Note: the PDK is modified. The flow below ran on IHP SG13G2 with a modified .lib file, in which the cells' delays, pin capacitances and power were randomly rescaled. The results are therefore not those of the original IHP SG13G2. The other PDK files (.lef, .gds, wire RC) are unchanged.

$ cat src/rtl/pico_mem_pkg.sv
`default_nettype none
// ============================================================================
// Module  : pico_mem_pkg
// Purpose : Shared widths and state encoding for the PicoComputer data-memory
//           path. The CPU core, the memory and mem_master all reuse these.
// Contents: ADDR_W  - memory address width (64 words)
//           DATA_W  - memory word width
//           LEN_W   - burst-length field width (1..8 beats)
//           mem_state_t - mem_master controller states
// Revision: 1.0 - initial release
// ============================================================================
package pico_mem_pkg;

   localparam int ADDR_W = 6;
   localparam int DATA_W = 16;
   localparam int LEN_W  = 3;

   typedef enum logic [2:0] {
      IDLE  = 3'd0,
      WRITE = 3'd1,
      ISSUE = 3'd2,
      CAPT  = 3'd3,
      RESP  = 3'd4
   } mem_state_t;

endpackage
`default_nettype wire

$ cat src/rtl/mem_master.sv
`default_nettype none
// ============================================================================
// Module  : mem_master
// Purpose : Initiator-side controller for the 64x16 single-port data memory.
//           Accepts load/store requests over valid/ready, drives the memory
//           we/addr/data pins and returns read words (single or burst of up
//           to 8) on a response channel with backpressure.
// Ports   : clk, rst_n                - clock, synchronous active-low reset
//           req_valid/req_ready       - request handshake
//           req_we/req_addr/req_wdata/req_len - request payload
//           rsp_valid/rsp_ready       - response handshake
//           rsp_data/rsp_last         - read word, last-beat flag
//           busy                      - controller not in IDLE
//           mem_we/mem_addr/mem_data  - memory write enable/address/data
//           mem_out                   - memory read data (one cycle latency)
// Revision: 1.0 - initial release
// ============================================================================
module mem_master
   import pico_mem_pkg::*;
(
   input  logic              clk,
   input  logic              rst_n,
   input  logic              req_valid,
   output logic              req_ready,
   input  logic              req_we,
   input  logic [ADDR_W-1:0] req_addr,
   input  logic [DATA_W-1:0] req_wdata,
   input  logic [LEN_W-1:0]  req_len,
   output logic              rsp_valid,
   input  logic              rsp_ready,
   output logic [DATA_W-1:0] rsp_data,
   output logic              rsp_last,
   output logic              busy,
   output logic              mem_we,
   output logic [ADDR_W-1:0] mem_addr,
   output logic [DATA_W-1:0] mem_data,
   input  logic [DATA_W-1:0] mem_out
);

   mem_state_t        state;
   mem_state_t        state_n;
   logic [LEN_W-1:0]  r_beats;      // beats remaining after the current one
   logic              w_accept;
   logic              w_last_beat;
   logic              w_advance;

   assign req_ready   = (state == IDLE);
   assign busy        = (state != IDLE);
   assign w_accept    = req_valid && (state == IDLE);
   assign w_last_beat = (r_beats == '0);
   assign w_advance   = (state == RESP) && rsp_ready && !w_last_beat;

   always_comb begin
      state_n = state;
      case (state)
         IDLE:    if (req_valid) state_n = req_we ? WRITE : ISSUE;
         WRITE:   state_n = IDLE;
         ISSUE:   state_n = CAPT;
         CAPT:    state_n = RESP;
         RESP:    if (rsp_ready) state_n = w_last_beat ? IDLE : ISSUE;
         default: state_n = IDLE;
      endcase
   end

   // mem_addr doubles as the beat address register: it is loaded on accept
   // and stepped (mod 2^ADDR_W) only when a non-final beat is consumed, so it
   // stays stable for the whole of a stalled RESP.
   always_ff @(posedge clk) begin
      if (!rst_n) begin
         state     <= IDLE;
         mem_we    <= 1'b0;
         mem_addr  <= '0;
         mem_data  <= '0;
         r_beats   <= '0;
         rsp_valid <= 1'b0;
         rsp_data  <= '0;
         rsp_last  <= 1'b0;
      end else begin
         state     <= state_n;
         // Outputs are registered from the next state so they line up with it.
         mem_we    <= (state_n == WRITE);
         rsp_valid <= (state_n == RESP);
         if (w_accept) begin
            mem_addr <= req_addr;
            mem_data <= req_wdata;
            r_beats  <= req_len;
         end
         // Memory returns the ISSUE-cycle address's word during CAPT.
         if (state == CAPT) begin
            rsp_data <= mem_out;
            rsp_last <= w_last_beat;
         end
         if (w_advance) begin
            mem_addr <= mem_addr + ADDR_W'(1);
            r_beats  <= r_beats - LEN_W'(1);
         end
      end
   end

endmodule
`default_nettype wire

$ cat config.mk
export PLATFORM = ihp-sg13g2
export DESIGN_NAME = mem_master
export DESIGN_NICKNAME = d
export VERILOG_FILES = /design/src/rtl/pico_mem_pkg.sv /design/src/rtl/mem_master.sv
export SDC_FILE = /design/constraint.sdc
export NUM_CORES = 1
export LEC_CHECK = 0
export BUFFER_PORTS_ARGS = -buffer_cell sg13g2_buf_4
export CORE_ASPECT_RATIO = 2
export CORE_UTILIZATION = 32
export DETAILED_ROUTE_END_ITERATION = 10
export LIB_FILES = /design/modified/sg13g2_stdcell_typ_1p20V_25C.lib
export PLACE_DENSITY = 0.65
export SKIP_CTS_REPAIR_TIMING = 1
export SLEW_MARGIN = 20
export SYNTH_ARGS = -nofsm -noshare
export SYNTH_HDL_FRONTEND = slang
export SYNTH_SLANG_ARGS = --single-unit
export TNS_END_PERCENT = 50
$ cat constraint.sdc
create_clock -name clk -period 0.8 [get_ports clk]
set_input_delay 0.04 -clock clk [delete_from_list [all_inputs] [get_ports clk]]
set_output_delay 0.04 -clock clk [all_outputs]
set_load 0.005 [all_outputs]
$ cat ihp-sg13g2_excerpts/config.mk
# Excerpt of ihp-sg13g2/config.mk
# The design's config.mk overrides what is set with ?=.
export DONT_USE_CELLS += \
sg13g2_lgcp_1 \
sg13g2_sighold \
sg13g2_slgcp_1 \
sg13g2_dfrbp_2
export CORE_MARGIN ?= 17.5
export PLACE_DENSITY ?= 0.65
export MIN_ROUTING_LAYER    ?= Metal2
export MAX_ROUTING_LAYER    ?= Metal5
$ cat ihp-sg13g2_excerpts/tech.lef
# Excerpt of ihp-sg13g2/lef/sg13g2_tech.lef
LAYER Metal1
  TYPE ROUTING ;
  DIRECTION HORIZONTAL ;
  PITCH 0.42 ;
  WIDTH 0.16 ;
END Metal1
LAYER Metal2
  TYPE ROUTING ;
  DIRECTION VERTICAL ;
  PITCH 0.48 ;
  WIDTH 0.20 ;
END Metal2
LAYER Metal3
  TYPE ROUTING ;
  DIRECTION HORIZONTAL ;
  PITCH 0.42 ;
  WIDTH 0.20 ;
END Metal3
LAYER Metal4
  TYPE ROUTING ;
  DIRECTION VERTICAL ;
  PITCH 0.48 ;
  WIDTH 0.20 ;
END Metal4
LAYER Metal5
  TYPE ROUTING ;
  DIRECTION HORIZONTAL ;
  PITCH 0.42 ;
  WIDTH 0.20 ;
END Metal5
# Excerpt of ihp-sg13g2/lef/sg13g2_stdcell.lef
SITE CoreSite
  CLASS CORE ;
  SIZE 0.48 BY 3.78 ;
END CoreSite
$ cat ihp-sg13g2_excerpts/setRC.tcl
# Excerpt of ihp-sg13g2/setRC.tcl
# Resistance in kohm and capacitance in pF, per um of wire. Final timing uses extracted values instead.
set_layer_rc -layer Metal2 -resistance 2.53519E-03 -capacitance 1.69121E-04
set_layer_rc -layer Metal3 -resistance 1.54329E-03 -capacitance 1.82832E-04
set_layer_rc -layer Metal4 -resistance 6.31424E-04 -capacitance 1.66454E-04
set_layer_rc -layer Metal5 -resistance 6.84051E-04 -capacitance 8.57431E-05
set_wire_rc -signal -resistance 2.07259E-03 -capacitance 1.73072E-04
set_wire_rc -clock -resistance 2.48603E-03 -capacitance 1.44812E-04
$ cat ihp-sg13g2_excerpts/modified/cells.lib
/* modified .lib: these are not the original PDK's values */
/* Excerpt of the modified library that the flow read. It holds, for a selection of cell families,
   the type with the most instances after synthesis of run 1. Some cells of the worst setup path
   after layout of run 1 are included. Some of that path's arcs have their delay table, with only
   the index points near the path's slews and loads. Where several tables fit an arc's edges, the
   slowest sets its delay; tables that set no delay on this path are left out. Further tables are
   examples, with their first few index points only. Everything else is left out. */
/* /design/modified/sg13g2_stdcell_typ_1p20V_25C.lib (modified) */
library (sg13g2_stdcell_typ_1p20V_25C) {
  delay_model : table_lookup;
  capacitive_load_unit (1,pf);
  leakage_power_unit : "1pW";
  time_unit : "1ns";
  voltage_unit : "1V";
  nom_voltage : 1.2;
  power_lut_template (POWER_7x7ds1) {
    variable_1 : input_transition_time;
    variable_2 : total_output_net_capacitance;
  }
  lu_table_template (TIMING_DELAY_7x7ds1) {
    variable_1 : input_net_transition;
    variable_2 : total_output_net_capacitance;
  }
  power_lut_template (passive_POWER_7x1ds1) {
    variable_1 : input_transition_time;
  }
  cell (sg13g2_a21oi_1) {
    area : 9.072;
    cell_leakage_power : 70.9757;
    pin (Y) {
      direction : "output";
      function : "!((A1*A2)+B1)";
      max_capacitance : 0.3;
    }
    pin (A1) {
      direction : "input";
      capacitance : 0.00337559;
      rise_capacitance : 0.00334423;
      fall_capacitance : 0.00340695;
    }
    pin (A2) {
      direction : "input";
      capacitance : 0.00341543;
      rise_capacitance : 0.00346732;
      fall_capacitance : 0.00336354;
    }
    pin (B1) {
      direction : "input";
      capacitance : 0.00322368;
      rise_capacitance : 0.00330266;
      fall_capacitance : 0.00314472;
    }
  }
  cell (sg13g2_a221oi_1) {
    area : 14.5152;
    pin (Y) {
      direction : "output";
      function : "!((A1*A2)+(B1*B2)+C1)";
      max_capacitance : 0.3;
      timing () {
        related_pin : "B1";
        timing_sense : negative_unate;
        timing_type : combinational;
        when : "(A1 * !A2 * B2 * !C1)";
        cell_rise (TIMING_DELAY_7x7ds1) {
          index_1 ("0.0186, 0.0966");
          index_2 ("0.001, 0.0234");
          values ( \
            "0.0582157, 0.180702", \
            "0.074484, 0.19883" \
          );
        }
      }
    }
    pin (A1) {
      direction : "input";
      capacitance : 0.00332254;
      rise_capacitance : 0.0032942;
      fall_capacitance : 0.00335087;
    }
    pin (A2) {
      direction : "input";
      capacitance : 0.00336277;
      rise_capacitance : 0.00341685;
      fall_capacitance : 0.00330869;
    }
    pin (B1) {
      direction : "input";
      capacitance : 0.00327547;
      rise_capacitance : 0.00326616;
      fall_capacitance : 0.00328479;
    }
    pin (B2) {
      direction : "input";
      capacitance : 0.00338306;
      rise_capacitance : 0.00345548;
      fall_capacitance : 0.00331065;
    }
    pin (C1) {
      direction : "input";
      capacitance : 0.00319861;
      rise_capacitance : 0.00328537;
      fall_capacitance : 0.00311184;
    }
  }
  cell (sg13g2_and2_1) {
    area : 9.072;
    cell_leakage_power : 97.7031;
    pin (X) {
      direction : "output";
      function : "(A*B)";
      max_capacitance : 0.3;
      timing () {
        related_pin : "A";
        timing_sense : positive_unate;
        timing_type : combinational;
        cell_rise (TIMING_DELAY_7x7ds1) {
          index_1 ("0.0186, 0.0966");
          index_2 ("0.001, 0.0234, 0.039");
          values ( \
            "0.0556899, 0.113469, 0.150179", \
            "0.0827292, 0.141326, 0.177972" \
          );
        }
      }
    }
    pin (A) {
      direction : "input";
      capacitance : 0.00343246;
      rise_capacitance : 0.0034349;
      fall_capacitance : 0.00343;
    }
    pin (B) {
      direction : "input";
      capacitance : 0.00342376;
      rise_capacitance : 0.00349583;
      fall_capacitance : 0.0033517;
    }
  }
  cell (sg13g2_buf_1) {
    area : 7.2576;
    cell_leakage_power : 97.079;
    pin (X) {
      direction : "output";
      function : "A";
      max_capacitance : 0.3;
    }
    pin (A) {
      direction : "input";
      capacitance : 0.00230866;
      rise_capacitance : 0.00233858;
      fall_capacitance : 0.00227873;
    }
  }
  cell (sg13g2_buf_2) {
    area : 9.072;
    pin (X) {
      direction : "output";
      function : "A";
      max_capacitance : 0.6;
      timing () {
        related_pin : "A";
        timing_sense : positive_unate;
        timing_type : combinational;
        cell_fall (TIMING_DELAY_7x7ds1) {
          index_1 ("0.0186, 0.0966");
          index_2 ("0.001, 0.0468");
          values ( \
            "0.0439543, 0.088249", \
            "0.0700767, 0.115307" \
          );
        }
      }
    }
    pin (A) {
      direction : "input";
      capacitance : 0.00267165;
      rise_capacitance : 0.00271626;
      fall_capacitance : 0.00262703;
    }
  }
  cell (sg13g2_dfrbpq_1) {
    area : 48.9888;
    cell_leakage_power : 219.522;
    pin (Q) {
      direction : "output";
      function : "IQ";
      max_capacitance : 0.3;
    }
    pin (CLK) {
      direction : "input";
      capacitance : 0.00265889;
      rise_capacitance : 0.00285058;
      fall_capacitance : 0.00243526;
      internal_power () {
        rise_power (passive_POWER_7x1ds1) {
          index_1 ("0.0186, 0.0966, 0.174");
          values ( \
            "0.00695948, 0.00671611, 0.00673275" \
          );
        }
      }
    }
    pin (D) {
      direction : "input";
      capacitance : 0.00136284;
      rise_capacitance : 0.00135315;
      fall_capacitance : 0.00137253;
    }
    pin (RESET_B) {
      direction : "input";
      capacitance : 0.00488319;
      rise_capacitance : 0.00489273;
      fall_capacitance : 0.00487524;
    }
    ff (IQ,IQN) {
      clear : "RESET_B'";
      clocked_on : "CLK";
      next_state : "D";
    }
  }
  cell (sg13g2_dfrbpq_2) {
    area : 50.8032;
    pin (Q) {
      direction : "output";
      function : "IQ";
      max_capacitance : 0.6;
      timing () {
        related_pin : "CLK";
        timing_sense : non_unate;
        timing_type : rising_edge;
        cell_rise (TIMING_DELAY_7x7ds1) {
          index_1 ("0.0186, 0.0966");
          index_2 ("0.001, 0.0468");
          values ( \
            "0.113886, 0.162687", \
            "0.139419, 0.188214" \
          );
        }
      }
    }
    pin (CLK) {
      direction : "input";
      capacitance : 0.0026679;
      rise_capacitance : 0.00285991;
      fall_capacitance : 0.00244388;
    }
    pin (D) {
      direction : "input";
      capacitance : 0.00136635;
      rise_capacitance : 0.0013568;
      fall_capacitance : 0.00137591;
    }
    pin (RESET_B) {
      direction : "input";
      capacitance : 0.00492549;
      rise_capacitance : 0.00493544;
      fall_capacitance : 0.00491721;
    }
    ff (IQ,IQN) {
      clear : "RESET_B'";
      clocked_on : "CLK";
      next_state : "D";
    }
  }
  cell (sg13g2_inv_1) {
    area : 5.4432;
    cell_leakage_power : 37.8019;
    pin (Y) {
      direction : "output";
      function : "!(A)";
      max_capacitance : 0.3;
      timing () {
        related_pin : "A";
        timing_sense : negative_unate;
        timing_type : combinational;
        cell_rise (TIMING_DELAY_7x7ds1) {
          index_1 ("0.0186, 0.0966");
          index_2 ("0.001, 0.0234");
          values ( \
            "0.0166574, 0.0687665", \
            "0.0322651, 0.103177" \
          );
        }
      }
    }
    pin (A) {
      direction : "input";
      capacitance : 0.00272408;
      rise_capacitance : 0.00277324;
      fall_capacitance : 0.00267492;
    }
  }
  cell (sg13g2_mux2_1) {
    area : 18.144;
    cell_leakage_power : 206.925;
    pin (X) {
      direction : "output";
      function : "(!S*A0)+(S*A1)";
      max_capacitance : 0.3;
      timing () {
        related_pin : "S";
        timing_sense : positive_unate;
        timing_type : combinational;
        when : "(!A0 * A1)";
        cell_fall (TIMING_DELAY_7x7ds1) {
          index_1 ("0.0186, 0.0966");
          index_2 ("0.001, 0.0234");
          values ( \
            "0.117972, 0.189772", \
            "0.151205, 0.223254" \
          );
        }
      }
      internal_power () {
        related_pin : "S";
        rise_power (POWER_7x7ds1) {
          index_1 ("0.0186, 0.0966");
          index_2 ("0.001, 0.0234");
          values ( \
            "0.00644451, 0.00671473", \
            "0.00637966, 0.00663618" \
          );
        }
      }
    }
    pin (A0) {
      direction : "input";
      capacitance : 0.00261372;
      rise_capacitance : 0.00265363;
      fall_capacitance : 0.0025738;
    }
    pin (A1) {
      direction : "input";
      capacitance : 0.00271153;
      rise_capacitance : 0.00275129;
      fall_capacitance : 0.00267178;
    }
    pin (S) {
      direction : "input";
      capacitance : 0.00474729;
      rise_capacitance : 0.00479079;
      fall_capacitance : 0.00470379;
    }
  }
  cell (sg13g2_nand2_1) {
    area : 7.2576;
    cell_leakage_power : 73.9335;
    pin (Y) {
      direction : "output";
      function : "!(A*B)";
      max_capacitance : 0.3;
      internal_power () {
        related_pin : "B";
        rise_power (POWER_7x7ds1) {
          index_1 ("0.0186, 0.0966");
          index_2 ("0.001, 0.0234, 0.039");
          values ( \
            "0.00161125, 0.00173311, 0.00171273", \
            "0.00148524, 0.00162067, 0.00162496" \
          );
        }
      }
    }
    pin (A) {
      direction : "input";
      capacitance : 0.0040403;
      rise_capacitance : 0.0040987;
      fall_capacitance : 0.00398191;
    }
    pin (B) {
      direction : "input";
      capacitance : 0.00416937;
      rise_capacitance : 0.00433444;
      fall_capacitance : 0.00400428;
    }
  }
  cell (sg13g2_nand2_2) {
    area : 10.8864;
    pin (Y) {
      direction : "output";
      function : "!(A*B)";
      max_capacitance : 0.6;
      timing () {
        related_pin : "A";
        timing_sense : negative_unate;
        timing_type : combinational;
        cell_fall (TIMING_DELAY_7x7ds1) {
          index_1 ("0.0186, 0.0966");
          index_2 ("0.001, 0.0468");
          values ( \
            "0.0177658, 0.0822317", \
            "0.0311451, 0.108726" \
          );
        }
      }
    }
    pin (A) {
      direction : "input";
      capacitance : 0.00782827;
      rise_capacitance : 0.00795791;
      fall_capacitance : 0.00769864;
    }
    pin (B) {
      direction : "input";
      capacitance : 0.00799838;
      rise_capacitance : 0.00833323;
      fall_capacitance : 0.00766353;
    }
  }
  cell (sg13g2_nor2_1) {
    area : 7.2576;
    cell_leakage_power : 53.9003;
    pin (Y) {
      direction : "output";
      function : "!(A+B)";
      max_capacitance : 0.3;
      timing () {
        related_pin : "A";
        timing_sense : negative_unate;
        timing_type : combinational;
        cell_rise (TIMING_DELAY_7x7ds1) {
          index_1 ("0.0186, 0.0966");
          index_2 ("0.001, 0.0234");
          values ( \
            "0.0268467, 0.110667", \
            "0.0419908, 0.130586" \
          );
        }
      }
    }
    pin (A) {
      direction : "input";
      capacitance : 0.00331434;
      rise_capacitance : 0.00328328;
      fall_capacitance : 0.00334541;
    }
    pin (B) {
      direction : "input";
      capacitance : 0.00318178;
      rise_capacitance : 0.00326212;
      fall_capacitance : 0.00310142;
    }
  }
  cell (sg13g2_o21ai_1) {
    area : 9.072;
    cell_leakage_power : 92.4472;
    pin (Y) {
      direction : "output";
      function : "!((A1+A2)*B1)";
      max_capacitance : 0.3;
      timing () {
        related_pin : "A1";
        timing_sense : negative_unate;
        timing_type : combinational;
        cell_rise (TIMING_DELAY_7x7ds1) {
          index_1 ("0.0186, 0.0966");
          index_2 ("0.001, 0.0234");
          values ( \
            "0.051468, 0.172193", \
            "0.0734182, 0.197145" \
          );
        }
      }
    }
    pin (A1) {
      direction : "input";
      capacitance : 0.0032704;
      rise_capacitance : 0.00336025;
      fall_capacitance : 0.00318055;
    }
    pin (A2) {
      direction : "input";
      capacitance : 0.00324038;
      rise_capacitance : 0.00342171;
      fall_capacitance : 0.00305905;
    }
    pin (B1) {
      direction : "input";
      capacitance : 0.00311334;
      rise_capacitance : 0.00320063;
      fall_capacitance : 0.00302605;
    }
  }
  cell (sg13g2_or4_1) {
    area : 14.5152;
    cell_leakage_power : 84.3941;
    pin (X) {
      direction : "output";
      function : "(A+B+C+D)";
      max_capacitance : 0.3;
      timing () {
        related_pin : "C";
        timing_sense : positive_unate;
        timing_type : combinational;
        cell_fall (TIMING_DELAY_7x7ds1) {
          index_1 ("0.0186, 0.0966");
          index_2 ("0.001, 0.0234");
          values ( \
            "0.159588, 0.242762", \
            "0.18419, 0.267977" \
          );
        }
      }
    }
    pin (A) {
      direction : "input";
      capacitance : 0.00364887;
      rise_capacitance : 0.00366744;
      fall_capacitance : 0.0036303;
    }
    pin (B) {
      direction : "input";
      capacitance : 0.00352098;
      rise_capacitance : 0.00357047;
      fall_capacitance : 0.0034715;
    }
    pin (C) {
      direction : "input";
      capacitance : 0.00347479;
      rise_capacitance : 0.00354667;
      fall_capacitance : 0.00340292;
    }
    pin (D) {
      direction : "input";
      capacitance : 0.00335903;
      rise_capacitance : 0.00350606;
      fall_capacitance : 0.00321199;
    }
  }
  cell (sg13g2_tiehi) {
    area : 7.2576;
    cell_leakage_power : 41.2269;
    pin (L_HI) {
      direction : "output";
      function : "1";
    }
  }
}
The following results are with the modified .lib, not the original.
# Yosys cells after proc, flatten, opt, wreduce, memory -nomap -nowiden
# Index checks and enable logic that the tools add are counted.
dict set report classes {
  mux 9
  n_div 0
  n_addsub 2
  shifts 0
  eq_ne 5
  n_reduce_logical 8
  n_lt_le_gt_ge 0
  bitwise 0
  multipliers 0
}
# operator n
set ops {}
lappend ops {{$mux W3} 4}
lappend ops {{$mux W6} 2}
lappend ops {{$pmux W3 S4} 1}
lappend ops {{$add A6 B1 Y6 const B} 1}
lappend ops {{$eq A3 B2 Y1 const B} 2}
lappend ops {{$eq A3 B3 Y1 const B} 2}
lappend ops {{$logic_not A3 Y1} 2}
lappend ops {{$mux W2} 2}
lappend ops {{$eq A3 B1 Y1 const B} 1}
lappend ops {{$logic_and A1 B1 Y1} 3}
lappend ops {{$reduce_bool A3 Y1} 1}
lappend ops {{$sub A3 B1 Y3 const B} 1}
lappend ops {{$reduce_bool A2 Y1} 1}
lappend ops {{$logic_not A1 Y1} 1}
dict set report word_totals {
  n_memories 0
  inputBits 46
  output_inout_bits 43
  rom_bits 0
  ram_bits 0
  reg_bits 47
  latchBits 0
}

# Longest topological paths before layout
# Gate-level depths: netlist of run 1.
dict set report logic_depth {
  word_depth 5
  mapped_depth 8
  mapped_depth_nobuf 5
}

# Worst setup path after synthesis of run 1
# Ideal clock, no wire load.
dict set report synth_timing {
  path_kind {register -> register}
  startpoint {register rsp_valid (netlist name)}
  endpoint {register mem_addr[1]}
  arrival_ns 0.669
  setup_time_ns 0.086
  n_path_buf 2
  stages_incl_launch_ff 7
  synth_period_minus_slack_ns 0.755
  required_time_ns 0.714
  path_slack_ns 0.045
  path_cell_list {dfrbpq_1 buf_16 nand2_2 or4_1 buf_4 mux2_1 a221oi_1}
}
# element line
set synth_rtl {}
lappend synth_rtl {{to (signal assigned)} mem_master.sv:84} ;# mem_addr <= req_addr;
lappend synth_rtl {{to (signal assigned)} mem_master.sv:94} ;# mem_addr <= mem_addr + ADDR_W'(1);
lappend synth_rtl {{to (decl)} mem_master.sv:35} ;# output logic [ADDR_W-1:0] mem_addr,

# The excerpt's cells in the synthesized netlist of run 1
# lib_cell n area_um2
set synth_cell_usage {}
lappend synth_cell_usage {dfrbpq_1 46 2253.5}
lappend synth_cell_usage {nand2_1 36 261.3}
lappend synth_cell_usage {a21oi_1 24 217.7}
lappend synth_cell_usage {mux2_1 21 381.0}
lappend synth_cell_usage {and2_1 21 190.5}
lappend synth_cell_usage {o21ai_1 10 90.7}
lappend synth_cell_usage {inv_1 9 49.0}
lappend synth_cell_usage {buf_1 5 36.3}
lappend synth_cell_usage {nor2_1 5 36.3}
lappend synth_cell_usage {buf_2 4 36.3}
lappend synth_cell_usage {nand2_2 3 32.7}
lappend synth_cell_usage {a221oi_1 2 29.0}
lappend synth_cell_usage {or4_1 1 14.5}
lappend synth_cell_usage {tiehi 1 7.3}
lappend synth_cell_usage {{types not in the excerpt (17)} 33 417.1}
lappend synth_cell_usage {total 221 4053.1}

# Cell delays on the worst setup path of the routed design of run 1
# With extracted wires. A load is pins plus wire; the timer also models wire resistance, so a delay can differ from the table's value at that load.
dict set report layout_path_start {
  path_kind {register -> register}
  launch_clock_arrival_ns 0.1198
}
# lib_cell pins edges input_wire_delay_ns in_slew_ns fanout load_cap_pF arc_delay_ns out_arrival_ns
set layout_arcs {}
lappend layout_arcs {dfrbpq_2 CLK->Q rise->rise 0.0000 0.0210 6 0.0304 0.1456 0.2654}
lappend layout_arcs {nand2_2 A->Y rise->fall 0.0005 0.0494 2 0.0125 0.0404 0.3063}
lappend layout_arcs {or4_1 C->X fall->fall 0.0001 0.0333 1 0.0035 0.1734 0.4798}
lappend layout_arcs {buf_2 A->X fall->fall 0.0000 0.0412 7 0.0422 0.0911 0.5709}
lappend layout_arcs {mux2_1 S->X fall->fall 0.0008 0.0556 1 0.0044 0.1446 0.7163}
lappend layout_arcs {a221oi_1 B1->Y fall->rise 0.0000 0.0422 1 0.0021 0.0692 0.7854}
dict set report layout_path_end {
  arrival_ns 0.7855
  required_time_ns 0.8347
  path_slack_ns 0.0493
}

The following results are with the modified .lib, not the original.
==> results of run 1 <==
path summary, 6_finish.rpt:
kind	start	endpoint	slack, ps	cells past startpoint
hold / removal	req_wdata[14]	mem_data[14]	30	3
hold reg to reg	mem_data[3]	mem_data[3]	190	2
setup reg to reg	rsp_valid	mem_addr[1]	50	5
setup / recovery	rsp_valid	mem_addr[1]	50	5
worst max-delay path: cells and delay by family (launching register included):
family / cells / cell delay [ps]
DFF: 1 / 150
buffers and inverters: 1 / 90
and+or+nand+nor: 2 / 210
AOI/OAI and AO/OA: 1 / 70
muxes: 1 / 140
registers in the layout, summed over array words and instances, names as in the netlist:
name       flops
mem_addr       6
r_beats        3
mem_data      16
mem_we         1
rsp_data      16
rsp_valid      1
rsp_last       1
state          2
kinds of logic (layout without fill, tap and decap cells):
family | Yosys count | after routing | synth area share, %
and+or+nand+nor | 86 | 86 | 18.5
buffers and inverters | 23 | 137 | 5.77
DFF | 46 | 46 | 55.6
other | 1 | 46 | 0.179
muxes | 21 | 21 | 9.40
AOI/OAI and AO/OA | 44 | 44 | 10.6
power groups by stage:
stage	Combinational, mW	Sequential, mW	Clock, mW
finish	0.519	2.12	1.13
global route	0.580	2.13	1.26
CTS	0.524	2.12	1.18
detailed placement	0.523	2.13	0
global placement	0.515	2.13	0
floorplan	0.240	2.12	0
Yosys cell counts, drive strengths merged, types with 2 or more instances:
cell,count
dfrbpq,46
nand2,39
a21oi,24
and2,21
mux2,21
buf,14
o21ai,10
inv,9
a22oi,6
nor2,6
nand3,5
a21o,2
a221oi,2
nand2b,2
nand4,2
nor2b,2
nor3,2
nor4,2
area by class of cell:
cell class | count | area [sq um]
Sequential cell | 46 | 2260
Clock inverter | 2 | 10.9
Tie cell | 46 | 334
Clock buffer | 9 | 212
Inverter | 9 | 49.0
Timing Repair Buffer | 117 | 1570
Multi-Input combinational cell | 151 | 1570
Fill cell | 745 | 6280
stage by stage:
stage / total power [mW] / worst slack, ps / hold WS, ps / util (%)
after global placement: 2.64 / 45.2 / 149 / 46.9
after detailed placement: 2.66 / 30.2 / 151 / 46.9
after floorplan: 2.36 / 45.3 / 104 / -
after CTS: 3.82 / 23.9 / 21.0 / 48.7
after global routing: 3.97 / 14.0 / 16.6 / 48.9
final: 3.77 / 49.3 / 30.1 / 48.9
layer usage:
metal   up-vias  GRT usage, %  wire (microns)
Metal5        -             0               0
Metal4        0             0              32
Metal3        8          7.33            3270
Metal2      780          16.4            5570
Metal1     1057             -               -
layout by cell type, fill, tap and decap left out, types with 2 or more instances in the layout:
| master | n |
|---|---|
| o21ai_1 | 10 |
| dfrbpq_1 | 45 |
| nand4_1 | 2 |
| a21oi_1 | 24 |
| mux2_1 | 21 |
| inv_1 | 11 |
| nand2_2 | 3 |
| and2_1 | 21 |
| tiehi | 46 |
| nand3_1 | 5 |
| buf_1 | 18 |
| buf_4 | 94 |
| nor2_1 | 5 |
| buf_2 | 3 |
| a22oi_1 | 6 |
| a221oi_1 | 2 |
| nor2b_1 | 2 |
| nand2b_1 | 2 |
| nand2_1 | 36 |
| buf_8 | 11 |
| a21o_1 | 2 |
==> summary.md, run 1 <==
| Metric | Value |
|---|---|
| Status | `complete, no violations` |
| Power Internal | `2.85 mW` |
| Seq/Total Area, Yosys | `55.6%` |
| Congestion Overflow GR | `0` |
| Fmax | `1.33 GHz` |
| Top-area cell type share of the netlist area | `55.6%` |
| Final hold vios | `0` |
| CTS Buf Count | `9` |
| Leakage Power | `306 nW` |
| Slowest CP cell | `or4_1` |
| Vias per cell | `4.86` |
| Number of global-route vias before repair | `2014` |
| Fin cells | `380` |
| Worst-margin pin slew | `138 ps` |
| Initial Util | `33.0%` |
| CP endpoint kind | `register` |
| Root cell of the clock tree | `buf_8` |
| First-pass GRT wire length | `13500 microns` |
| Antenna violations before repair | `0` |
| Sw Ratio | `24.2%` |
| Max-fanout violation count | `0` |
| CTS sink cnt | `46` |
| Max Slew Vio Count | `0` |
| Antenna Violating Nets Remaining | `0` |
| Largest net degree at the start of global routing | `9` |
| DR pass1 iterations | `4` |
| Post-synth top flop | `dfrbpq_1` |
| CP Class | `reg2reg` |
| Post-layout instance area | `6000 sq um` |
| Ranking of synthesized cells by area | `dfrbpq_1 (56%), mux2_1 (9.4%), nand2_1 (6.4%)` |
| Critical-path cell list | `nand2_2 -> or4_1 -> buf_2 -> mux2_1 -> a221oi_1` |
| DP Cell Count | `369` |
| Max Cap Viol | `0` |
| Pwr/cell area | `628 nW/um^2` |
| Htree depth | `3` |
| # IOs | `89` |
| Remaining DRCs | `0` |
| Worst min path class | `in2reg` |
| Die Y | `194 microns` |
| Synth Register Bits | `46` |
| Synth area leader | `dfrbpq_1` |
| ANT cells | `0` |
| Clock power frac | `29.9%` |
| Final cycle utilization of the critical path | `93.8%` |
| Sw Pwr | `912 uW` |
| Deepest clock path buffer count | `2` |
| Cells after synthesis | `221` |
| Worst-path clk slew | `20 ps` |
| Sum of negative setup slack | `0 ps` |
| Vias post-DR | `1845` |
| Die span in x | `115 microns` |
| Worst skew pair latency | `120 ps` |
| Post-Place Cell Area | `5750 sq um` |
| FP Rows | `41` |
| WL final | `8870 microns` |
| Unrepaired setup endpoints after global routing | `false` |
| Req. time, crit path | `830 ps` |
| Nets@finish | `426` |
| Initial DRC Count | `78` |
| Share of cells above drive strength 1 | `30.3%` |
| Comb power frac | `13.8%` |
| Startpoint type of the worst setup path | `register` |
| Slew HR | `94.5%` |
| Area Overhead vs Synth | `47.9%` |
| GPL Wtd Cong | `0.505` |
| Cell Area, Synth | `4050 sq um` |
| Die footprint | `22200 sq um` |
| Worst path arrival time | `790 ps` |
| Final setup fails | `0` |
| VDD IR-drop max | `0.00414 V` |
| DR WL/cell | `23.3 microns` |
| Synth warn | `1` |
| Tap cell count | `0` |
| Core area | `12300 sq um` |
| Distinct cells, synth | `31` |
| Syn avg cell area | `18.3 sq um` |
| CTS tree | `built` |
| CP max stage delay | `170 ps` |
| Worst clock skew | `1.95 ps` |
| Sequential group share of total power | `56.3%` |
| CP Max Fanout | `7` |
| PortBufs | `88` |
| All-Layer GR Usage | `5.69%` |
| Fin crit period | `751 ps` |
| DPL Wire Length | `7360 microns` |
Power figures use the tool's default switching activity.
==> run 2, diff against run 1 <==
--- a/config.mk
+++ b/config.mk
@@ -7,10 +7,10 @@
 export LEC_CHECK = 0
 export BUFFER_PORTS_ARGS = -buffer_cell sg13g2_buf_4
 export CORE_ASPECT_RATIO = 2
-export CORE_UTILIZATION = 32
+export CORE_UTILIZATION = 45
 export DETAILED_ROUTE_END_ITERATION = 10
 export LIB_FILES = /design/modified/sg13g2_stdcell_typ_1p20V_25C.lib
-export PLACE_DENSITY = 0.65
+export PLACE_DENSITY = 0.84
 export SKIP_CTS_REPAIR_TIMING = 1
 export SLEW_MARGIN = 20
 export SYNTH_ARGS = -nofsm -noshare
The following results are with the modified .lib, not the original.
==> run 2 against run 1 <==
  * Setup slack worse by 2.7 ps
  * Routed wire length grew 6.6%
  * Sequential cell count is the same
  * Critical path depth did not move
  * Count of clock-buffer cells in the layout unchanged
  * Sequential share of layout area down 0.99 points
  * Clock skew rose by 0.89 ps
  * Total power fell by 8.5%
  * Final cell count is 3.9% higher
  * First-iteration DRC count up 74%
  * Fmax down 0.36%
  * Combinational power rose by 7.5%
  * Critical path type unchanged
  * Critical endpoint is now rsp_data[6]
  * Largest cell class unchanged
==> summary.md, run 2 (synthesized netlist as in run 1, its figures left out) <==
| Metric | Value |
|---|---|
| Die span in x | `102 microns (-11%)` |
| Place WS | `5.34 ps (-24.9 ps)` |
| Initial DRC Count | `136 (+74%)` |
| Antenna Violating Nets Remaining | `0 (unchanged)` |
| Root cell of the clock tree | `buf_4` |
| Initial Util | `45.9% (+13 points)` |
| Sequential cell area | `2260 sq um (unchanged)` |
| Final hold slack | `14.1 ps (-16.0 ps)` |
| Nets@finish | `441 (+3.5%)` |
| Worst clock skew | `2.84 ps (+0.890 ps)` |
| All-Layer GR Usage | `7.88% (+2.2 points)` |
| Antenna violations before repair | `0 (unchanged)` |
| Worst skew pair latency | `160 ps (+40 ps)` |
| DR pass1 iterations | `4 (unchanged)` |
| Number of global-route vias before repair | `2069 (+2.7%)` |
| Pwr/cell area | `560 nW/um^2 (-11%)` |
| First-pass GRT wire length | `14500 microns (+6.9%)` |
| Max Cap Viol | `0 (unchanged)` |
| Worst min path class | `in2reg` |
| Commonest non-fill, non-tap cells in the layout | `buf_4 (101), tiehi (46), dfrbpq_1 (45), nand2_1 (36), a21oi_1 (24)` |
| Final cycle utilization of the critical path | `94.2% (+0.34 points)` |
| Largest net degree at the start of global routing | `9 (unchanged)` |
| Slew HR | `94.3% (-0.23 points)` |
| Fmax | `1.33 GHz (-0.36%)` |
| Max-fanout violation count | `0 (unchanged)` |
| Startpoint type of the worst setup path | `register` |
| CP Max Fanout | `8 (+1)` |
| Multi-input gate area | `1570 sq um (unchanged)` |
| Htree depth | `3 (unchanged)` |
| Req. time, crit path | `880 ps (+50 ps)` |
| CTS sink cnt | `46 (unchanged)` |
| Leakage Power | `153 nW (-50%)` |
| Regs by FF count | `mem_data (16), rsp_data (16), mem_addr (6)` |
| CTS Buf Count | `9 (unchanged)` |
| Hold path start | `rst_n` |
| PortBufs | `88 (unchanged)` |
| CTS tree | `built` |
| Metal3 Routed Length | `3150 microns (-3.5%)` |
| Worst-margin pin slew | `143 ps (+5.84 ps)` |
| Final hold vios | `0 (unchanged)` |
| Congestion Overflow GR | `0 (unchanged)` |
| CP endpoint kind | `register` |
| Metal2 WL | `5960 microns (+6.9%)` |
| Tap cell count | `0 (unchanged)` |
| Vias per cell | `5.23 (+7.7%)` |
| Deepest clock path buffer count | `2 (unchanged)` |
| Vias post-DR | `2065 (+12%)` |
| GPL Wtd Cong | `0.514 (+1.8%)` |
| WL Metal4 | `339 microns (+960%)` |
| # IOs | `89 (unchanged)` |
| DR WL/cell | `23.9 microns (+2.5%)` |
| Die Y | `169 microns (-13%)` |
| Reg2reg start | `state[1]` |
| Area Overhead vs Synth | `51.9%` |
| Final setup fails | `0 (unchanged)` |
| FP Rows | `35 (-15%)` |
| Share of cells above drive strength 1 | `28.6% (-1.7 points)` |
| Remaining DRCs | `0 (unchanged)` |
| Fin crit period | `753 ps (+2.71 ps)` |
| Worst Setup SP | `state[1]` |
| Max Slew Vio Count | `0 (unchanged)` |
| Worst path arrival time | `830 ps (+40 ps)` |
| Commonest non-fill, non-tap cell in the layout | `buf_4` |
| Unrepaired setup endpoints after global routing | `false` |
| VDD IR-drop max | `0.0160 V (+290%)` |
| CP Class | `reg2reg` |
| Core area | `8830 sq um (-28%)` |
| Top Layer Used | `Metal5` |
| DPL Wire Length | `7420 microns (+0.70%)` |
| ANT cells | `0 (unchanged)` |
| WL final | `9460 microns (+6.6%)` |
| Die footprint | `17300 sq um (-22%)` |
| Worst-path clk slew | `30 ps (about the same)` |
| Status | `complete, no violations` |
| Final WS setup | `46.6 ps (-2.71 ps)` |
| Filler instances | `428 (-43%)` |
[run 2: cell count changes in the layout (fill, tap and decap cells not counted)]
| cell | previous run | this run |
|---|---|---|
| dlygate4sd3_1 | 0 | 18 |
| buf_8 | 11 | 1 |
| buf_4 | 94 | 101 |
| inv_1 | 11 | 10 |
| inv_2 | 0 | 1 |
[run 2: layer usage]
layer   GRT usage, %  vias up
Metal3          9.10       53
Metal4             0        2
Metal2          24.8      919
Metal5             0        -
Metal1             -     1091
[run 2: metrics by stage]
step	std cells	TNS [ps]	cell area (sq um)	util [%]	power (mW)
2_1_floorplan	266	0	4380	-	2.36
3_3_place_gp	365	0	5690	64.5	2.62
3_5_place_dp	365	0	5690	64.5	2.64
4_1_cts	376	-26.4	5830	66.1	3.43
5_1_grt	395	0	6160	69.8	3.65
6_report	395	0	6160	69.8	3.45
[run 2: area by class of cell]
class                           count  area share (%)
Timing Repair Buffer              132            29.4
Multi-Input combinational cell    151            25.4
Clock inverter                      2           0.177
Inverter                            9           0.825
Clock buffer                        9            2.12
Tie cell                           46            5.42
Sequential cell                    46            36.6
[run 2: path summary, 6_finish.rpt]
| kind | to | slack [ps] | cells past startpoint |
|---|---|---|---|
| max reg2reg | rsp_data[6] | 50 | 5 |
| max | rsp_data[6] | 50 | 5 |
| min reg2reg | mem_data[4] | 200 | 2 |
| min | r_beats[1] | 10 | 3 |
[run 2: power breakdown]
part           internal (mW)  total, mW  switching (mW)
sequential              2.05       2.12          0.0654
combinational          0.261      0.558           0.297
clock                  0.280      0.769           0.489
[run 2: critical path, stage by stage, from the launching register on]
cell and delay [ps]:
dfrbpq_2 150, nor2b_1 100, nand2_2 80, buf_4 90, mux2_1 160, and2_1 90
==> run 3, diff against run 2 <==
--- a/config.mk
+++ b/config.mk
@@ -7,13 +7,12 @@
 export LEC_CHECK = 0
 export BUFFER_PORTS_ARGS = -buffer_cell sg13g2_buf_4
 export CORE_ASPECT_RATIO = 2
-export CORE_UTILIZATION = 45
+export CORE_UTILIZATION = 50
 export DETAILED_ROUTE_END_ITERATION = 10
 export LIB_FILES = /design/modified/sg13g2_stdcell_typ_1p20V_25C.lib
-export PLACE_DENSITY = 0.84
+export PLACE_DENSITY = 0.88
 export SKIP_CTS_REPAIR_TIMING = 1
 export SLEW_MARGIN = 20
 export SYNTH_ARGS = -nofsm -noshare
 export SYNTH_HDL_FRONTEND = slang
 export SYNTH_SLANG_ARGS = --single-unit
-export TNS_END_PERCENT = 50
==> constraint.sdc (replaced) <==
create_clock -name clk -period 1 [get_ports clk]
set_input_delay 0.05 -clock clk [delete_from_list [all_inputs] [get_ports clk]]
set_output_delay 0.05 -clock clk [all_outputs]
set_load 0.005 [all_outputs]
The following results are with the modified .lib, not the original.
==> run 3 against run 2 <==
  * Global-route usage barely moved
  * Via count decreased by 1.4%
  * Count of clock-buffer cells in the layout unchanged
  * Largest power group unchanged
  * Critical endpoint is now mem_data[4]
  * Hold slack worse by 7.4 ps
  * Sequential share of layout area grew 1.1 points
  * First-iteration DRC count shrank 6.6%
  * Routed wire length shrank 2.1%
  * Utilization grew 5.8 points
  * Die area shrank 7.3%
  * Non-clock buffer count down 14
==> summary.md, run 3 (synthesized netlist as in run 1, its figures left out) <==
| Metric | Value |
|---|---|
| Status | `complete, no violations` |
| Worst clock skew | `3.46 ps (+0.618 ps)` |
| CTS Buf Count | `9 (unchanged)` |
| Pwr/cell area | `456 nW/um^2 (-18%)` |
| Remaining DRCs | `0 (unchanged)` |
| Multi-input gate area | `1560 sq um (-0.46%)` |
| Share of cells above drive strength 1 | `27.6% (-1.0 points)` |
| Largest net degree at the start of global routing | `9 (unchanged)` |
| Commonest non-fill, non-tap cells in the layout | `buf_4 (98), dfrbpq_1 (46), tiehi (46), nand2_1 (36), a21oi_1 (24)` |
| Leakage Power | `121 nW (-21%)` |
| All-Layer GR Usage | `7.92% (+0.034 points)` |
| Filler instances | `340 (-21%)` |
| CP endpoint kind | `register` |
| Worst skew pair latency | `160 ps (about the same)` |
| Root cell of the clock tree | `buf_4` |
| Htree depth | `3 (unchanged)` |
| GPL Wtd Cong | `0.530 (+3.0%)` |
| DR pass1 iterations | `4 (unchanged)` |
| Regs by FF count | `mem_data (16), rsp_data (16), mem_addr (6)` |
| Die footprint | `16000 sq um (-7.3%)` |
| Final hold vios | `0 (unchanged)` |
| Req. time, crit path | `1070 ps (+190 ps)` |
| # IOs | `89 (unchanged)` |
| Worst r2r path cells | `7 (+2)` |
| Number of global-route vias before repair | `1961 (-5.2%)` |
| Congestion Overflow GR | `0 (unchanged)` |
| Worst-margin pin slew | `287 ps (+144 ps)` |
| Max-fanout violation count | `0 (unchanged)` |
| Initial Util | `51.3% (+5.4 points)` |
| Final setup fails | `0 (unchanged)` |
| CTS sink cnt | `46 (unchanged)` |
| Antenna Violating Nets Remaining | `0 (unchanged)` |
| Fin crit period | `899 ps (+145 ps)` |
| Tap cell count | `0 (unchanged)` |
| Worst min path class | `in2reg` |
| Nets@finish | `427 (-3.2%)` |
| ANT cells | `0 (unchanged)` |
| Area Overhead vs Synth | `47.4%` |
| CP Max Fanout | `8 (unchanged)` |
| DR WL/cell | `24.3 microns (+1.5%)` |
| Hold depth | `3 (unchanged)` |
| PortBufs | `88 (unchanged)` |
| Die span in x | `98.7 microns (-3.4%)` |
| Final cycle utilization of the critical path | `89.9% (-4.3 points)` |
| Tot Pwr | `2.73 mW (-21%)` |
| Fmax | `1.11 GHz (-16%)` |
| DPL Wire Length | `7180 microns (-3.2%)` |
| Antenna violations before repair | `0 (unchanged)` |
| Vias post-DR | `2037 (-1.4%)` |
| FP Rows | `33 (-5.7%)` |
| Worst-path clk slew | `30 ps (about the same)` |
| Initial DRC Count | `127 (-6.6%)` |
| Max Slew Vio Count | `0 (unchanged)` |
| Vias per cell | `5.35 (+2.3%)` |
| Sum of negative setup slack | `0 ps (unchanged)` |
| CP Class | `reg2reg` |
| VDD IR-drop max | `0.00604 V (-62%)` |
| Die Y | `162 microns (-4.1%)` |
| Commonest non-fill, non-tap cell in the layout | `buf_4` |
| First-pass GRT wire length | `13500 microns (-6.7%)` |
| Startpoint type of the worst setup path | `register` |
| Max Cap Viol | `0 (unchanged)` |
| Slew HR | `88.5% (-5.7 points)` |
| Deepest clock path buffer count | `2 (unchanged)` |
| CTS tree | `built` |
| WL final | `9260 microns (-2.1%)` |
| Worst path arrival time | `970 ps (+140 ps)` |
| Core area | `7900 sq um (-10%)` |
| Unrepaired setup endpoints after global routing | `false` |
| Sequential cell area | `2250 sq um (about the same)` |
-- run 3: report_power, final --
group / switching (mW) / internal [mW]
registers: 0.0533 / 1.64
logic: 0.230 / 0.193
clock network: 0.383 / 0.224
total: 0.667 / 2.06
-- run 3: path summary, 6_finish.rpt --
check	start	to	slack, ps
max	state[0]	mem_data[4]	100
min reg2reg	mem_data[5]	mem_data[5]	200
max reg2reg	state[0]	mem_data[4]	100
min	req_wdata[2]	mem_data[2]	7
-- run 3: layout make-up --
class | count | share of cell area (%)
sequential | 46 | 37.7
timing repair buffer | 118 | 27.4
multi-input combinational | 151 | 26.1
tie | 46 | 5.59
clock buffer | 9 | 2.19
inverter | 9 | 0.820
clock inverter | 2 | 0.182
-- run 3: metrics by stage --
stage          hold slack [ps]  cell area (sq um)  instances  utilization [%]  worst slack [ps]
2_1_floorplan              114               4380        266                -               245
4_1_cts                  -4.34               5760        368             72.9               134
3_3_place_gp               160               5620        357             71.1               172
3_5_place_dp               162               5620        357             71.1               137
6_report                  6.72               5970        381             75.6               101
5_1_grt                  -1.67               5970        381             75.6              24.4
-- run 3: worst max-delay path: stages, from the launching register on --
cell and delay (ps):
dfrbpq_1 190, or3_1 150, inv_1 60, nand2_2 60, buf_4 90, buf_1 140, nand2_1 70, a21oi_1 60
-- run 3: layer usage --
layer	routed length, microns	vias up	part of all wire (%)	global-route usage [%]
Metal5	0	-	0	0
Metal4	312	0	3.4	0
Metal3	3130	64	34	9.51
Metal2	5820	908	63	23.7
Metal1	-	1065	-	-
